`src/rtl/cordic_pkg.sv`:
```
// Shared constants for the CORDIC gain-compensation stage: default widths and the K shift-add term set.
package cordic_pkg;

    localparam int unsigned ODAT_WIDTH_DEF = 16;
    localparam int unsigned GUARD_BITS_DEF = 4;

    // K ~= 0.6072540 as a signed sum of arithmetic right shifts of the extended input
    localparam int unsigned NUM_TERMS = 7;
    localparam int unsigned K_SHIFT [NUM_TERMS] = '{1, 3, 6, 9, 13, 15, 16};
    // Bit i set means term i is subtracted
    localparam logic [NUM_TERMS-1:0] K_NEG = 7'b111_1100;
    // Terms [0, P1_TERMS) are summed into P1, the rest into P2
    localparam int unsigned P1_TERMS = 3;

endpackage

```
`src/rtl/cordic_kmul.sv`:
```
// Single-channel gain compensation: 3-stage shift-add multiply by K, round half up, conditional negate.
module cordic_kmul
    import cordic_pkg::*;
#(
    parameter int unsigned ODatWidth = ODAT_WIDTH_DEF,
    parameter int unsigned GuardBits = GUARD_BITS_DEF
) (
    input  logic                        i_clk,
    input  logic                        i_rst,
    input  logic                        i_val,
    input  logic                        i_flip,
    input  logic signed [ODatWidth-1:0] i_dat,
    output logic                        o_val,
    output logic signed [ODatWidth-1:0] o_dat
);

    localparam int unsigned ExtW = ODatWidth + GuardBits;
    localparam int unsigned SumW = ExtW + 1;
    localparam logic signed [SumW-1:0] RoundInc = SumW'(1 << (GuardBits - 1));

    logic signed [SumW-1:0] w_ext;
    logic signed [SumW-1:0] w_term [NUM_TERMS];
    logic signed [SumW-1:0] w_p1;
    logic signed [SumW-1:0] w_p2;
    logic signed [SumW-1:0] w_sh;

    logic                   r_val1;
    logic                   r_flip1;
    logic signed [SumW-1:0] r_p1;
    logic signed [SumW-1:0] r_p2;
    logic                   r_val2;
    logic                   r_flip2;
    logic signed [SumW-1:0] r_s;

    // Sign-extend by one bit of headroom and append the guard bits
    assign w_ext = {i_dat[ODatWidth-1], i_dat, {GuardBits{1'b0}}};

    // Individual K terms; arithmetic shifts truncate toward minus infinity
    always_comb begin
        for (int unsigned i = 0; i < NUM_TERMS; i++) begin
            w_term[i] = w_ext >>> K_SHIFT[i];
        end
    end

    // P1 collects the leading terms, P2 the magnitude of the trailing negative terms
    always_comb begin
        w_p1 = '0;
        w_p2 = '0;
        for (int unsigned i = 0; i < NUM_TERMS; i++) begin
            if (i < P1_TERMS) begin
                if (K_NEG[i]) w_p1 = w_p1 - w_term[i];
                else          w_p1 = w_p1 + w_term[i];
            end else begin
                if (K_NEG[i]) w_p2 = w_p2 + w_term[i];
                else          w_p2 = w_p2 - w_term[i];
            end
        end
    end

    // Stage 1: partial sums, flip tag carried alongside
    always_ff @(posedge i_clk) begin
        if (i_rst) begin
            r_val1  <= 1'b0;
            r_flip1 <= 1'b0;
            r_p1    <= '0;
            r_p2    <= '0;
        end else begin
            r_val1 <= i_val;
            if (i_val) begin
                r_flip1 <= i_flip;
                r_p1    <= w_p1;
                r_p2    <= w_p2;
            end
        end
    end

    // Stage 2: final sum plus half an output LSB for round-half-up
    always_ff @(posedge i_clk) begin
        if (i_rst) begin
            r_val2  <= 1'b0;
            r_flip2 <= 1'b0;
            r_s     <= '0;
        end else begin
            r_val2 <= r_val1;
            if (r_val1) begin
                r_flip2 <= r_flip1;
                r_s     <= r_p1 - r_p2 + RoundInc;
            end
        end
    end

    assign w_sh = r_s >>> GuardBits;

    // Stage 3: drop guard bits, negate on flip at full width, truncate only here
    always_ff @(posedge i_clk) begin
        if (i_rst) begin
            o_val <= 1'b0;
            o_dat <= '0;
        end else begin
            o_val <= r_val2;
            if (r_val2) begin
                o_dat <= ODatWidth'(r_flip2 ? -w_sh : w_sh);
            end
        end
    end

endmodule

```
`src/rtl/cordic_gain_comp.sv`:
```
// CORDIC gain removal for the X/Y pair; two lockstep channels, output valid taken from X.
module cordic_gain_comp
    import cordic_pkg::*;
#(
    parameter int unsigned ODatWidth = ODAT_WIDTH_DEF,
    parameter int unsigned GuardBits = GUARD_BITS_DEF
) (
    input  logic                        Clk_i,
    input  logic                        Rst_i,
    input  logic signed [ODatWidth-1:0] X_i,
    input  logic signed [ODatWidth-1:0] Y_i,
    input  logic                        Flip_i,
    input  logic                        Val_i,
    output logic signed [ODatWidth-1:0] X_o,
    output logic signed [ODatWidth-1:0] Y_o,
    output logic                        Val_o
);

    logic w_x_val;
    logic w_y_val;

    cordic_kmul #(
        .ODatWidth (ODatWidth),
        .GuardBits (GuardBits)
    ) u_kmul_x (
        .i_clk  (Clk_i),
        .i_rst  (Rst_i),
        .i_val  (Val_i),
        .i_flip (Flip_i),
        .i_dat  (X_i),
        .o_val  (w_x_val),
        .o_dat  (X_o)
    );

    cordic_kmul #(
        .ODatWidth (ODatWidth),
        .GuardBits (GuardBits)
    ) u_kmul_y (
        .i_clk  (Clk_i),
        .i_rst  (Rst_i),
        .i_val  (Val_i),
        .i_flip (Flip_i),
        .i_dat  (Y_i),
        .o_val  (w_y_val),
        .o_dat  (Y_o)
    );

    assign Val_o = w_x_val;

    // Both channels see identical valid/reset, so their valid pipelines never diverge
    a_val_lockstep : assert property (@(posedge Clk_i) w_x_val == w_y_val);

endmodule
```
`config.mk`:
```
export PLATFORM = asap7
export DESIGN_NAME = cordic_gain_comp
export DESIGN_NICKNAME = d
export VERILOG_FILES = /design/src/rtl/cordic_pkg.sv /design/src/rtl/cordic_kmul.sv /design/src/rtl/cordic_gain_comp.sv
export SDC_FILE = /design/constraint.sdc
export NUM_CORES = 1
export LEC_CHECK = 0
export BUFFER_PORTS_ARGS = -buffer_cell BUFx2_ASAP7_75t_R
export CORE_UTILIZATION = 40
export CORNER = WC
export DETAILED_ROUTE_END_ITERATION = 16
export PLACE_DENSITY = 0.66
export SYNTH_ARGS = -nofsm -noshare
export SYNTH_HDL_FRONTEND = slang
export SYNTH_SLANG_ARGS = --single-unit
```
`constraint.sdc`:
```
# times in ps, capacitances in fF
create_clock -name Clk_i -period 2260 [get_ports Clk_i]
set_input_delay 0 -clock Clk_i [delete_from_list [all_inputs] [get_ports Clk_i]]
set_output_delay 0 -clock Clk_i [all_outputs]
set_load 5 [all_outputs]
```
==> impl_results.md, run 1 <==
- Outcome: complete, no violations
- Worst-path clk slew: roughly 22 ps
- Vias per cell: around 7
- Vias in the first global route: around 10000
- I/O Buffers: 68
- Syn_nets: around 1500
- Clock tree buffer depth: 2
- CP max stage cell: DFFHQNx1
- MaxCap Viol Count: 0
- Net Sw Frac: roughly a third
- R2R cell count: 13
- FF-to-FF Start: u_kmul_y.r_p2[18]
- Die H: between 20 and 25 µm
- Die W: approximately 23 µm
- M4 wire length: 178 µm
- DRC viols: 0
- IR drop worst, VDD: 0.4771 mV
- Finish-stage setup viols: 0
- CTS root buffer: BUFx4
- ANT nets after route: 0
- Unrepaired setup endpoints after global routing: false
- Prevailing post-synth register cell: DFFHQNx1
- Max-slew violation count: 0
- Reg-to-reg slack, setup: between 1000 and 1500 ps
- Worst-Margin Slew: roughly 260 ps
- Setup crit end kind: flop
- WL/cell: between 1.5 and 2 µm
- Tmin final: 905.0 ps
- Most common cell after layout, fill and taps aside: INVx1
- Core area: approximately 420 µm²
- Top Ports: 69
- Slew HR: about a fifth
- Ys async rst share: 0%
- CTS tree: done
- Ant. Diodes: 0
- WL M3: between 1 and 1.5 mm
- Share of cells above drive strength 1: between 40% and 50%
- Fin Clk Skew: ~7.5 ps
- Fill count: about 2100
- Post-synthesis sequential area ratio: between 20% and 30%
- Syn avg cell area: 0.1228 µm²
- WHS Endpoint: u_kmul_x.r_val1
- Area of the die: 512.3 µm²
- Fin Setup TNS: 0 ps
- Design Power: around 260 µW
- CP peak stage delay: 156 ps
- Share of power burned in registers: between 20 and 30%
- M2 WL: around 1.3 mm
- Total CTS buffers: 17
- Power share of the clock group: 22.7%
- Worst R2R End: u_kmul_y.r_s[18]
- CP max FO: 16
- Via Count: about 11000
- Hold Fails Final Rpt: 0
- Tightest Hold Check Type: in2reg
- Total GRT Usage: just under 7%
- CP bufs+invs: 2
- Distinct cell type count after synthesis: 42
- WP data required: approximately 2400 ps
- Detailed placement HPWL: between 2 and 2.5 mm
- Post-CTS Resized: 0
- Hold Startpoint: Val_i
- Largest net degree at the start of global routing: 57
- Clock Sink Count: approximately 130
- H-tree Lvls: 4
- Crit share post-route: between 40 and 50%
- Critical path startpoint category: flop
- Total wire length: 2.839 mm
- Switching power: about 83 µW
- Yosys reg bits: 131
- Yosys warnings: 1
- Leakage: between 1500 and 2000 nW
- Starting DRC count in detailed routing: roughly 230
- Fmax: 1105 MHz
- Cell family with most CP delay: simple AND/OR/NAND/NOR gates
- PD cells: between 1000 and 1500 nW/µm²
- Setup CP Type: reg2reg
- Clock insertion delay at the later pin of the skew report: 127 ps
- Min-Delay Path Depth: 5
- Power share of the combinational group: a little under 50%
- Placer Congestion: 0.5373
- Sequence of cells on the critical path: INVx1 -> OR2x2 -> FAx1 -> INVx1 -> OR4x1 -> AOI21x1 -> AND5x2 -> AOI211x1 -> OA21x2 -> OR5x1 -> AO221x1 -> XOR2x2 -> AOI21x1
- Crit path DAT: 1003 ps
- Pint: roughly 180 µW
- Final #Nets: 1452
- Starting Density: around two fifths
- Area growth syn-to-layout: 3.972%
- Grt ovf: 0
- Mapped cell area: roughly 170 µm²
- First-pass GRT wire length: around 4.7 mm
- Rows: 76
- Pre-Repair DR Iteration Count: 4
- Most frequent cells in the layout: INVx1 (152), DFFHQNx1 (128), OA211x2 (121)
- Cells after Synth: around 1400
## through the flow
| step | util, % | instances | cell area [µm²] | hold WS, ps | setup WS, ps |
|---|---|---|---|---|---|
| floorplan | - | 1387 | 170.3 | 25.00 | 1487 |
| global placement | 40.02 | 1461 | 169.0 | 55.88 | 1373 |
| detailed placement | 40.02 | 1461 | 169.0 | 56.79 | 1357 |
| CTS | 41.93 | 1527 | 177.0 | 0.1381 | 1353 |
| global route | 41.94 | 1528 | 177.1 | 0.5363 | 1307 |
| finish | 41.94 | 1528 | 177.1 | 5.914 | 1355 |
## layout make-up
class	instances	area (µm²)	area share, %
inverters	157	6.969	3.936
flip-flops and latches	131	38.24	21.60
multi-input cells	948	114.0	64.37
repair buffers	108	7.873	4.446
clock inverters	5	0.3645	0.2058
clock buffers	27	5.205	2.939
well taps	152	4.432	2.503
## tightest hold or removal path: cells and delay by family
family	cells	cell delay, ps
buffers and inverters	4	119
AND/OR/NAND/NOR	1	26
## cells in the mapped netlist, drive strengths merged, types with 3 or more instances
cell	count	area, µm²
AND4	10	1.021
OA21	53	5.409
OR3	22	1.925
AOI211	3	0.5249
NAND2	116	10.15
XOR2	101	16.20
OR2	24	2.100
AO221	10	1.473
AND5	4	0.6415
AOI221	3	0.6124
AO211	3	0.6998
OAI21	14	1.633
AOI21	19	2.216
AND2	88	7.698
OA211	121	14.11
NOR2	29	2.537
AO22	5	0.6561
DFFHQN	131	38.20
INV	157	6.911
BUF	151	11.21
AND3	36	3.149
XNOR2	89	14.36
AO21	76	6.648
MAJ	36	4.724
OA22	4	0.5832
FA	53	10.82
AO32	15	1.750
## how the worst max path moves through the flow
stage | from | endpoint | slack (ps) | cells past startpoint
5_1_grt | u_kmul_y.r_p2[18] | u_kmul_y.r_s[18] | 1307 | 13
2_1_floorplan | u_kmul_y.r_p2[18] | u_kmul_y.r_s[18] | 1487 | 14
3_5_place_dp | u_kmul_y.r_p2[18] | u_kmul_y.r_s[18] | 1357 | 13
4_1_cts | u_kmul_y.r_p2[18] | u_kmul_y.r_s[18] | 1353 | 13
3_3_place_gp | u_kmul_y.r_p2[18] | u_kmul_y.r_s[18] | 1373 | 13
6_report | u_kmul_y.r_p2[18] | u_kmul_y.r_s[18] | 1355 | 13
## registers in the layout, indices dropped and copies added (netlist names)
| register | flops |
|---|---|
| u_kmul_x.o_dat | 16 |
| u_kmul_x.o_val | 1 |
| u_kmul_x.r_flip1 | 1 |
| u_kmul_x.r_flip2 | 1 |
| u_kmul_x.r_p1 | 19 |
| u_kmul_x.r_p2 | 12 |
| u_kmul_x.r_s | 16 |
| u_kmul_x.r_val1 | 1 |
| u_kmul_y.o_dat | 16 |
| u_kmul_y.r_p1 | 19 |
| u_kmul_y.r_p2 | 12 |
| u_kmul_y.r_s | 16 |
| u_kmul_y.r_val2 | 1 |
## logic make-up (layout without fill, tap and decap cells)
logic type | count (synthesis) | count (layout) | share of synthesized area, %
AOI/OAI and AO/OA | 334 | 334 | 22.23
adders and majority gates | 89 | 89 | 9.126
xor gates and xnor gates | 190 | 190 | 17.94
buffers and inverters | 308 | 297 | 10.64
and+or+nand+nor | 335 | 335 | 17.63
DFF | 131 | 131 | 22.43
## power groups by stage
stage	logic, mW	clock network (mW)	registers [mW]
after detailed placement	0.129	0	0.0746
final	0.129	0.0592	0.0727
after global routing	0.136	0.0622	0.0735
after global placement	0.128	0	0.0744
after CTS	0.130	0.0601	0.0728
after floorplan	0.124	0	0.0715
## metal layers
metal,global-route usage (%),share of wire (%),vias to the layer above
M4,1.363,6.3,42
M3,13.15,46,398
M2,17.41,45,5973
M6,0,0,0
M5,1.779,1.9,0
M7,0,0,-
M1,-,-,4379
## repair_timing
item,CTS,global route
endpoints found under the hold margin,35,1
hold buffers,34,1
setup buffers,0,0
Power figures use the tool's default switching activity.
==> run 2, diff against run 1 <==
--- a/config.mk
+++ b/config.mk
@@ -5,6 +5,7 @@
 export SDC_FILE = /design/constraint.sdc
 export NUM_CORES = 1
 export LEC_CHECK = 0
+export ABC_AREA = 1
 export BUFFER_PORTS_ARGS = -buffer_cell BUFx2_ASAP7_75t_R
 export CORE_UTILIZATION = 40
 export CORNER = WC
==> constraint.sdc (replaced) <==
# times in ps, capacitances in fF
create_clock -name Clk_i -period 835 [get_ports Clk_i]
set_input_delay 0 -clock Clk_i [delete_from_list [all_inputs] [get_ports Clk_i]]
set_output_delay 0 -clock Clk_i [all_outputs]
set_load 5 [all_outputs]
==> impl_results.md, run 2 <==
- Vias per cell: 6.566 (-7.0%)
- Largest net degree at the start of global routing: 56 (-1.8%)
- Reg-to-reg slack, setup: 139 ps (-1216 ps)
- Fin Clk Skew: 8.915 ps (+1.450 ps)
- Crit share post-route: 83.31% (+43 points)
- Rows: 77 (+1.3%)
- Ys async rst share: 0% (unchanged)
- Area contributors post-synth: DFFHQNx1 (22%), XOR2x2 (11%), OA21x2 (9.6%), AOI21x1 (6.9%), INVx1 (6.3%)
- Top flop regs: u_kmul_x.r_p1: 19 flops, u_kmul_y.r_p1: 19 flops
- CP max FO: 11 (-5)
- Cell family with most CP delay: buffers and inverters
- CP bufs+invs: 5 (+3)
- Cells after Synth: 1505 (+8.5%)
- Tmin final: 695.6 ps (-209.4 ps)
- Setup CP Type: reg2reg
- WL/cell: 1.772 µm (-4.6%)
- Hold Fails Final Rpt: 0 (unchanged)
- Worst-path clk slew: 23 ps (about the same)
- Finish-stage setup viols: 0 (unchanged)
- Total wire length: 3.124 mm (+10%)
- Vias in the first global route: 11041 (+10%)
- Yosys warnings: 1 (unchanged)
- Syn_nets: 1594 (+8.0%)
- Most common cell after layout, fill and taps aside: INVx1
- Slew HR: 33.01% (+14 points)
- CP peak stage delay: 154 ps (-2 ps)
- Clock tree buffer depth: 2 (unchanged)
- Synth area leader: DFFHQNx1
- WHS Endpoint: u_kmul_x.r_p2[10]
- Final #Nets: 1685 (+16%)
- # hold bufs at CTS: 50 (+47%)
- IR drop worst, VDD: 1.706 mV (+260%)
- Clock Sink Count: 131 (unchanged)
- Area of the die: 527.2 µm² (+2.9%)
- Design Area, Final: 191.1 µm² (+7.9%)
- First-pass GRT wire length: 5.259 mm (+12%)
- Area after DPL: 181.1 µm² (+7.2%)
- Yosys reg bits: 131 (unchanged)
- DRC viols: 0 (unchanged)
- Worst R2R End: u_kmul_y.r_s[17]
- ANT nets after route: 0 (unchanged)
- Tightest Hold Check Type: in2reg
- Starting DRC count in detailed routing: 173 (-25%)
- Min-Delay Path Depth: 5 (unchanged)
- Core area: 434.5 µm² (+2.9%)
- Die W: 22.96 µm (+1.4%)
- Most frequent cell after synthesis: INVx1
- Design Power: 760.0 µW (+190%)
- Syn avg cell area: 0.1168 µm² (-4.9%)
- Die H: 22.96 µm (+1.4%)
- Top cell type's share of synthesized area: 21.74% (-0.69 points)
- Total CTS buffers: 17 (unchanged)
- Outcome: complete, no violations
- CTS tree: done
- Most frequent cells in the layout: INVx1 (250), OA21x2 (165), DFFHQNx1 (129)
- Post-CTS Setup Bufs: 0 (unchanged)
- M4 wire length: 173 µm (-2.8%)
- MaxCap Viol Count: 0 (unchanged)
- Pre-Repair DR Iteration Count: 4 (unchanged)
- Placer Congestion: 0.5563 (+3.5%)
- Setup crit end kind: flop
- Max-slew violation count: 0 (unchanged)
- CP max stage cell: FAx1
- Total GRT Usage: 7.434% (+0.53 points)
- Grt ovf: 0 (unchanged)
- Hold Startpoint: X_i[15]
- Post-synthesis sequential area ratio: 21.74% (-0.69 points)
- Sequence of cells on the critical path: INVx2 -> NOR2x1 -> INVx1 -> FAx1 -> INVx1 -> NOR2x1 -> INVx1 -> OA21x2 -> INVx1 -> AO21x1 -> AOI21x1 -> AOI21x1 -> AOI21x1
- WL M3: 1.473 mm (+12%)
- Ant. Diodes: 0 (unchanged)
- Via Count: 11576 (+7.3%)
- Leakage: 2101 nW (+7.1%)
- CTS root buffer: BUFx4
- R2R cell count: 13 (unchanged)
- Top cells by count, synth: INVx1 (253), OA21x2 (165), DFFHQNx1 (131)
- FF-to-FF Start: u_kmul_y.r_p2[18]
- H-tree Lvls: 4 (unchanged)
- Prevailing post-synth register cell: DFFHQNx1
- Worst hold margin: 3.114 ps (-2.800 ps)
- WP data required: 937 ps (-1421 ps)
- Fin Setup TNS: 0 ps (unchanged)
- Fill count: 2177 (+4.0%)
- Detailed placement HPWL: 2.518 mm (+11%)
- Crit path DAT: 797 ps (-206 ps)
- Distinct cell type count after synthesis: 41 (-2.4%)
- Worst-Margin Slew: 214.4 ps (-44.90 ps)
- Mapped cell area: 175.7 µm² (+3.2%)
- Share of cells above drive strength 1: 37.97% (-11 points)
- Unrepaired setup endpoints after global routing: false
- Critical path startpoint category: flop
- Starting Density: 40.45% (+0.11 points)
- Clock insertion delay at the later pin of the skew report: 128 ps (about the same)
- Top Ports: 69 (unchanged)
- PD cells: 3977 nW/µm² (+170%)
- I/O Buffers: 68 (unchanged)
- Crit path top cell by count: INVx1
- Post-CTS Resized: 0 (unchanged)
- M2 WL: 1.440 mm (+12%)
- Area growth syn-to-layout: 8.761%
- Fmax: 1438 MHz (+30%)
[run 2: cell count changes after synthesis, sizes merged, moves of 16 or more]
cell and change:
BUF -95, AOI21 +85, XOR2 +34, OAI21 +35
INV +120, AND2 -24, NOR2 +80, OA21 +112
MAJ -27, AO21 +43, XNOR2 -50, OA211 -112
AND3 -16
[run 2: cell families after synthesis]
logic type / share of synthesized area, %
and+or+nand+nor: 18.15
AOI/OAI and AO/OA: 27.45
adders and majority gates: 6.828
buffers and inverters: 9.774
DFF: 21.74
xor gates and xnor gates: 16.06
[run 2: area by class of cell]
class	instances	area, µm²	area share (%)
Multi-Input combinational cell	1041	120.4	62.97
Timing Repair Buffer	128	9.346	4.890
Inverter	277	12.61	6.599
Sequential cell	131	38.23	20.00
Tap cell	154	4.491	2.350
Clock inverter	10	1.181	0.6179
Clock buffer	22	4.913	2.571
[run 2: power by group]
group | switching, mW | leakage [nW] | internal (mW) | total [mW]
combinational | 0.202 | 1620 | 0.197 | 0.401
sequential | 0.0164 | 366 | 0.172 | 0.188
clock | 0.0675 | 119 | 0.103 | 0.171
[run 2: worst reg2reg max path, stage delays in order (launching register included)]
cell and delay (ps):
DFFHQNx1 140, INVx2 47, NOR2x1 23, INVx1 26, FAx1 154, INVx1 51, NOR2x1 28, INVx1 31
OA21x2 40, INVx1 21, AO21x1 47, AOI21x1 24, AOI21x1 18, AOI21x1 22
[run 2: worst max-delay path by stage]
| stage | startpoint | to | slack (ps) | cells after the start |
|---|---|---|---|---|
| floorplan | u_kmul_y.r_p2[18] | u_kmul_y.r_s[17] | 225 | 14 |
| global placement | u_kmul_y.r_p2[18] | u_kmul_y.r_s[17] | 152 | 13 |
| detailed placement | u_kmul_y.r_p2[18] | u_kmul_y.r_s[17] | 141 | 13 |
| CTS | u_kmul_y.r_p2[18] | u_kmul_y.r_s[17] | 139 | 13 |
| global route | u_kmul_y.r_p2[18] | u_kmul_y.r_s[17] | 106 | 13 |
| finish | u_kmul_y.r_p2[18] | u_kmul_y.r_s[17] | 139 | 13 |
[run 2: through the flow]
| step | utilization, % | worst slack [ps] | std cells |
|---|---|---|---|
| after detailed placement | 41.68 | 141.1 | 1677 |
| after CTS | 43.92 | 139.1 | 1759 |
| after floorplan | - | 225.1 | 1505 |
| after global routing | 43.99 | 106.2 | 1763 |
| after global placement | 41.68 | 151.8 | 1677 |
| final | 43.99 | 139.4 | 1763 |
[run 2: metal layers]
metal  part of all wire (%)  track usage, %
M7                        0               0
M6                        0               0
M5                      1.2           1.275
M4                      5.5           1.565
M3                       47           14.16
M2                       46           19.23
==> run 3, diff against run 2 <==
--- a/config.mk
+++ b/config.mk
@@ -5,12 +5,12 @@
 export SDC_FILE = /design/constraint.sdc
 export NUM_CORES = 1
 export LEC_CHECK = 0
-export ABC_AREA = 1
+export ABC_AREA = 0
 export BUFFER_PORTS_ARGS = -buffer_cell BUFx2_ASAP7_75t_R
 export CORE_UTILIZATION = 40
 export CORNER = WC
 export DETAILED_ROUTE_END_ITERATION = 16
-export PLACE_DENSITY = 0.66
+export PLACE_DENSITY = 0.68
 export SYNTH_ARGS = -nofsm -noshare
 export SYNTH_HDL_FRONTEND = slang
 export SYNTH_SLANG_ARGS = --single-unit
==> constraint.sdc (replaced) <==
# times in ps, capacitances in fF
create_clock -name Clk_i -period 560 [get_ports Clk_i]
set_input_delay 0 -clock Clk_i [delete_from_list [all_inputs] [get_ports Clk_i]]
set_output_delay 0 -clock Clk_i [all_outputs]
set_load 5 [all_outputs]
==> impl_results.md, run 3 (same netlist as run 1, synthesis figures left out) <==
- Worst hold margin: 5.969 ps (+2.856 ps)
- Crit share post-route: 125.3% (+42 points)
- Top Ports: 69 (unchanged)
- Total CTS buffers: 17 (unchanged)
- Crit path DAT: 803 ps (+6 ps)
- Finish-stage setup viols: 13 (+13)
- Tightest Hold Check Type: in2reg
- Area growth syn-to-layout: 18.75%
- Core area: 422.2 µm² (-2.8%)
- Vias in the first global route: 11266 (+2.0%)
- Tmin final: 701.6 ps (+5.978 ps)
- Final #Nets: 1736 (+3.0%)
- MaxCap Viol Count: 0 (unchanged)
- Via Count: 11900 (+2.8%)
- Critical path startpoint category: flop
- First-pass GRT wire length: 5.135 mm (-2.4%)
- Worst-Margin Slew: 256.5 ps (+42.20 ps)
- Grt ovf: 0 (unchanged)
- WL M3: 1.482 mm (+0.61%)
- Reg area: 38.24 µm² (about the same)
- Max-slew violation count: 0 (unchanged)
- M2 WL: 1.330 mm (-7.6%)
- CP max stage cell: DFFHQNx1
- Total wire length: 3.067 mm (-1.8%)
- Sequence of cells on the critical path: INVx5 -> OR2x2 -> FAx1 -> INVx1 -> OR4x1 -> AOI21x1 -> AND5x2 -> AOI211x1 -> OA21x2 -> OR5x1 -> AO221x1 -> XOR2x2 -> AOI21x1
- Vias per cell: 6.567 (about the same)
- Unrepaired setup endpoints after global routing: true
- CTS tree: done
- Design Area, Final: 202.2 µm² (+5.8%)
- Leakage: 2354 nW (+12%)
- DRC viols: 0 (unchanged)
- Failing checks: negative setup slack
- Rows: 76 (-1.3%)
- Outcome: finished with violations
- ANT nets after route: 0 (unchanged)
- Fmax: 1425 MHz (-0.85%)
- Top flop regs: u_kmul_x.r_p1: 19 flops, u_kmul_y.r_p1: 19 flops
- Clock tree buffer depth: 2 (unchanged)
- Largest net degree at the start of global routing: 108 (+93%)
- Pre-Repair DR Iteration Count: 4 (unchanged)
- Post-layout util: 47.90% (+3.9 points)
- Hold Fails Final Rpt: 0 (unchanged)
- Die W: 22.63 µm (-1.4%)
- IR drop worst, VDD: 2.173 mV (+27%)
- Detailed placement HPWL: 2.534 mm (+0.64%)
- Area after DPL: 192.7 µm² (+6.4%)
- Most frequent cells in the layout: BUFx2 (354), INVx1 (129), DFFHQNx1 (128)
- Worst-path clk slew: 23 ps (about the same)
- Area of the die: 512.3 µm² (-2.8%)
- Fill count: 2103 (-3.4%)
- CP peak stage delay: 99 ps (-55 ps)
- Setup crit end kind: flop
- CP max FO: 3 (-8)
- Crit path top cell by count: AOI21x1
- Starting DRC count in detailed routing: 263 (+52%)
- Starting Density: 40.34% (-0.11 points)
- Die H: 22.63 µm (-1.4%)
- M4 wire length: 195 µm (+13%)
- Clock Sink Count: 131 (unchanged)
- Placer Congestion: 0.5854 (+5.2%)
- Fin Clk Skew: 7.651 ps (-1.264 ps)
- Slew HR: 19.83% (-13 points)
- WL/cell: 1.693 µm (-4.5%)
- I/O Buffers: 68 (unchanged)
- PD cells: 5830 nW/µm² (+47%)
- Setup WS pre-CTS: -127.7 ps (-268.8 ps)
- Multi-input gate area: 114.2 µm² (-5.1%)
- WP data required: 662 ps (-275 ps)
- Setup ws final: -141.6 ps (-281.0 ps)
- H-tree Lvls: 4 (unchanged)
- Setup CP Type: reg2reg
- Ant. Diodes: 0 (unchanged)
- Most common cell after layout, fill and taps aside: BUFx2
- Clock insertion delay at the later pin of the skew report: 126 ps (about the same)
- Share of cells above drive strength 1: 58.92% (+21 points)
- CTS root buffer: BUFx4
- Design Power: 1.179 mW (+55%)
- Total GRT Usage: 7.435% (about the same)
## run 3: cell count changes in the layout (fill, tap and decap cells not counted), moves of 52 or more
cell / before / now
NOR2x1: 103 / 29
XNOR2x2: 31 / 83
INVx1: 250 / 129
OA211x2: 9 / 121
OA21x2: 165 / 53
BUFx2: 127 / 354
AOI21x1: 104 / 19
## run 3: power by group
part	internal, mW	switching [mW]
sequential	0.256	0.0267
clock	0.164	0.0977
combinational	0.383	0.249
total	0.803	0.374
## run 3: metrics by stage
step	std cells	TNS (ps)
2_1_floorplan	1387	-1124
3_3_place_gp	1743	-2070
3_5_place_dp	1743	-2299
4_1_cts	1804	-768.5
5_1_grt	1812	-1170
6_report	1812	-925.3
## run 3: final cells by class
cell class / count / area share (%)
inverter: 157 / 4.506
multi-input combinational: 948 / 56.46
clock buffer: 24 / 2.610
sequential: 131 / 18.91
clock inverter: 8 / 0.5335
tap: 152 / 2.192
timing repair buffer: 392 / 14.79
## run 3: worst paths after layout
kind	start	cells after the start	slack (ps)	end
setup / recovery	u_kmul_y.r_p2[18]	13	-142	u_kmul_y.r_s[18]
hold / removal	Y_i[14]	5	6	u_kmul_y.r_p2[9]
setup reg to reg	u_kmul_y.r_p2[18]	13	-142	u_kmul_y.r_s[18]
hold reg to reg	u_kmul_y.r_p1[16]	1	107	u_kmul_y.r_p1[16]
## run 3: what timing repair did
item,CTS,global route
endpoints found under the hold margin,43,1
hold buffers,18,1
gates resized for setup,14,8
setup endpoints to repair,14,15
setup buffers,11,9
cloned,0,0
pin swaps,18,18
## run 3: worst max-delay path: cells and delay by family, from the launching register on
family / cells / cell delay, ps
flops: 1 / 99
buf+inv: 2 / 49
simple gates: 4 / 232
compound gates: 5 / 177
xor+xnor: 1 / 43
fa+ha+maj: 1 / 77
## run 3: per-layer routing
layer	vias to the layer above	part of all wire (%)	track usage, %
M1	4945	-	-
M7	-	0	0
M5	2	1.9	1.724
M4	35	6.4	1.454
M2	6494	43	18.33
M3	422	48	14.67
M6	2	0	0
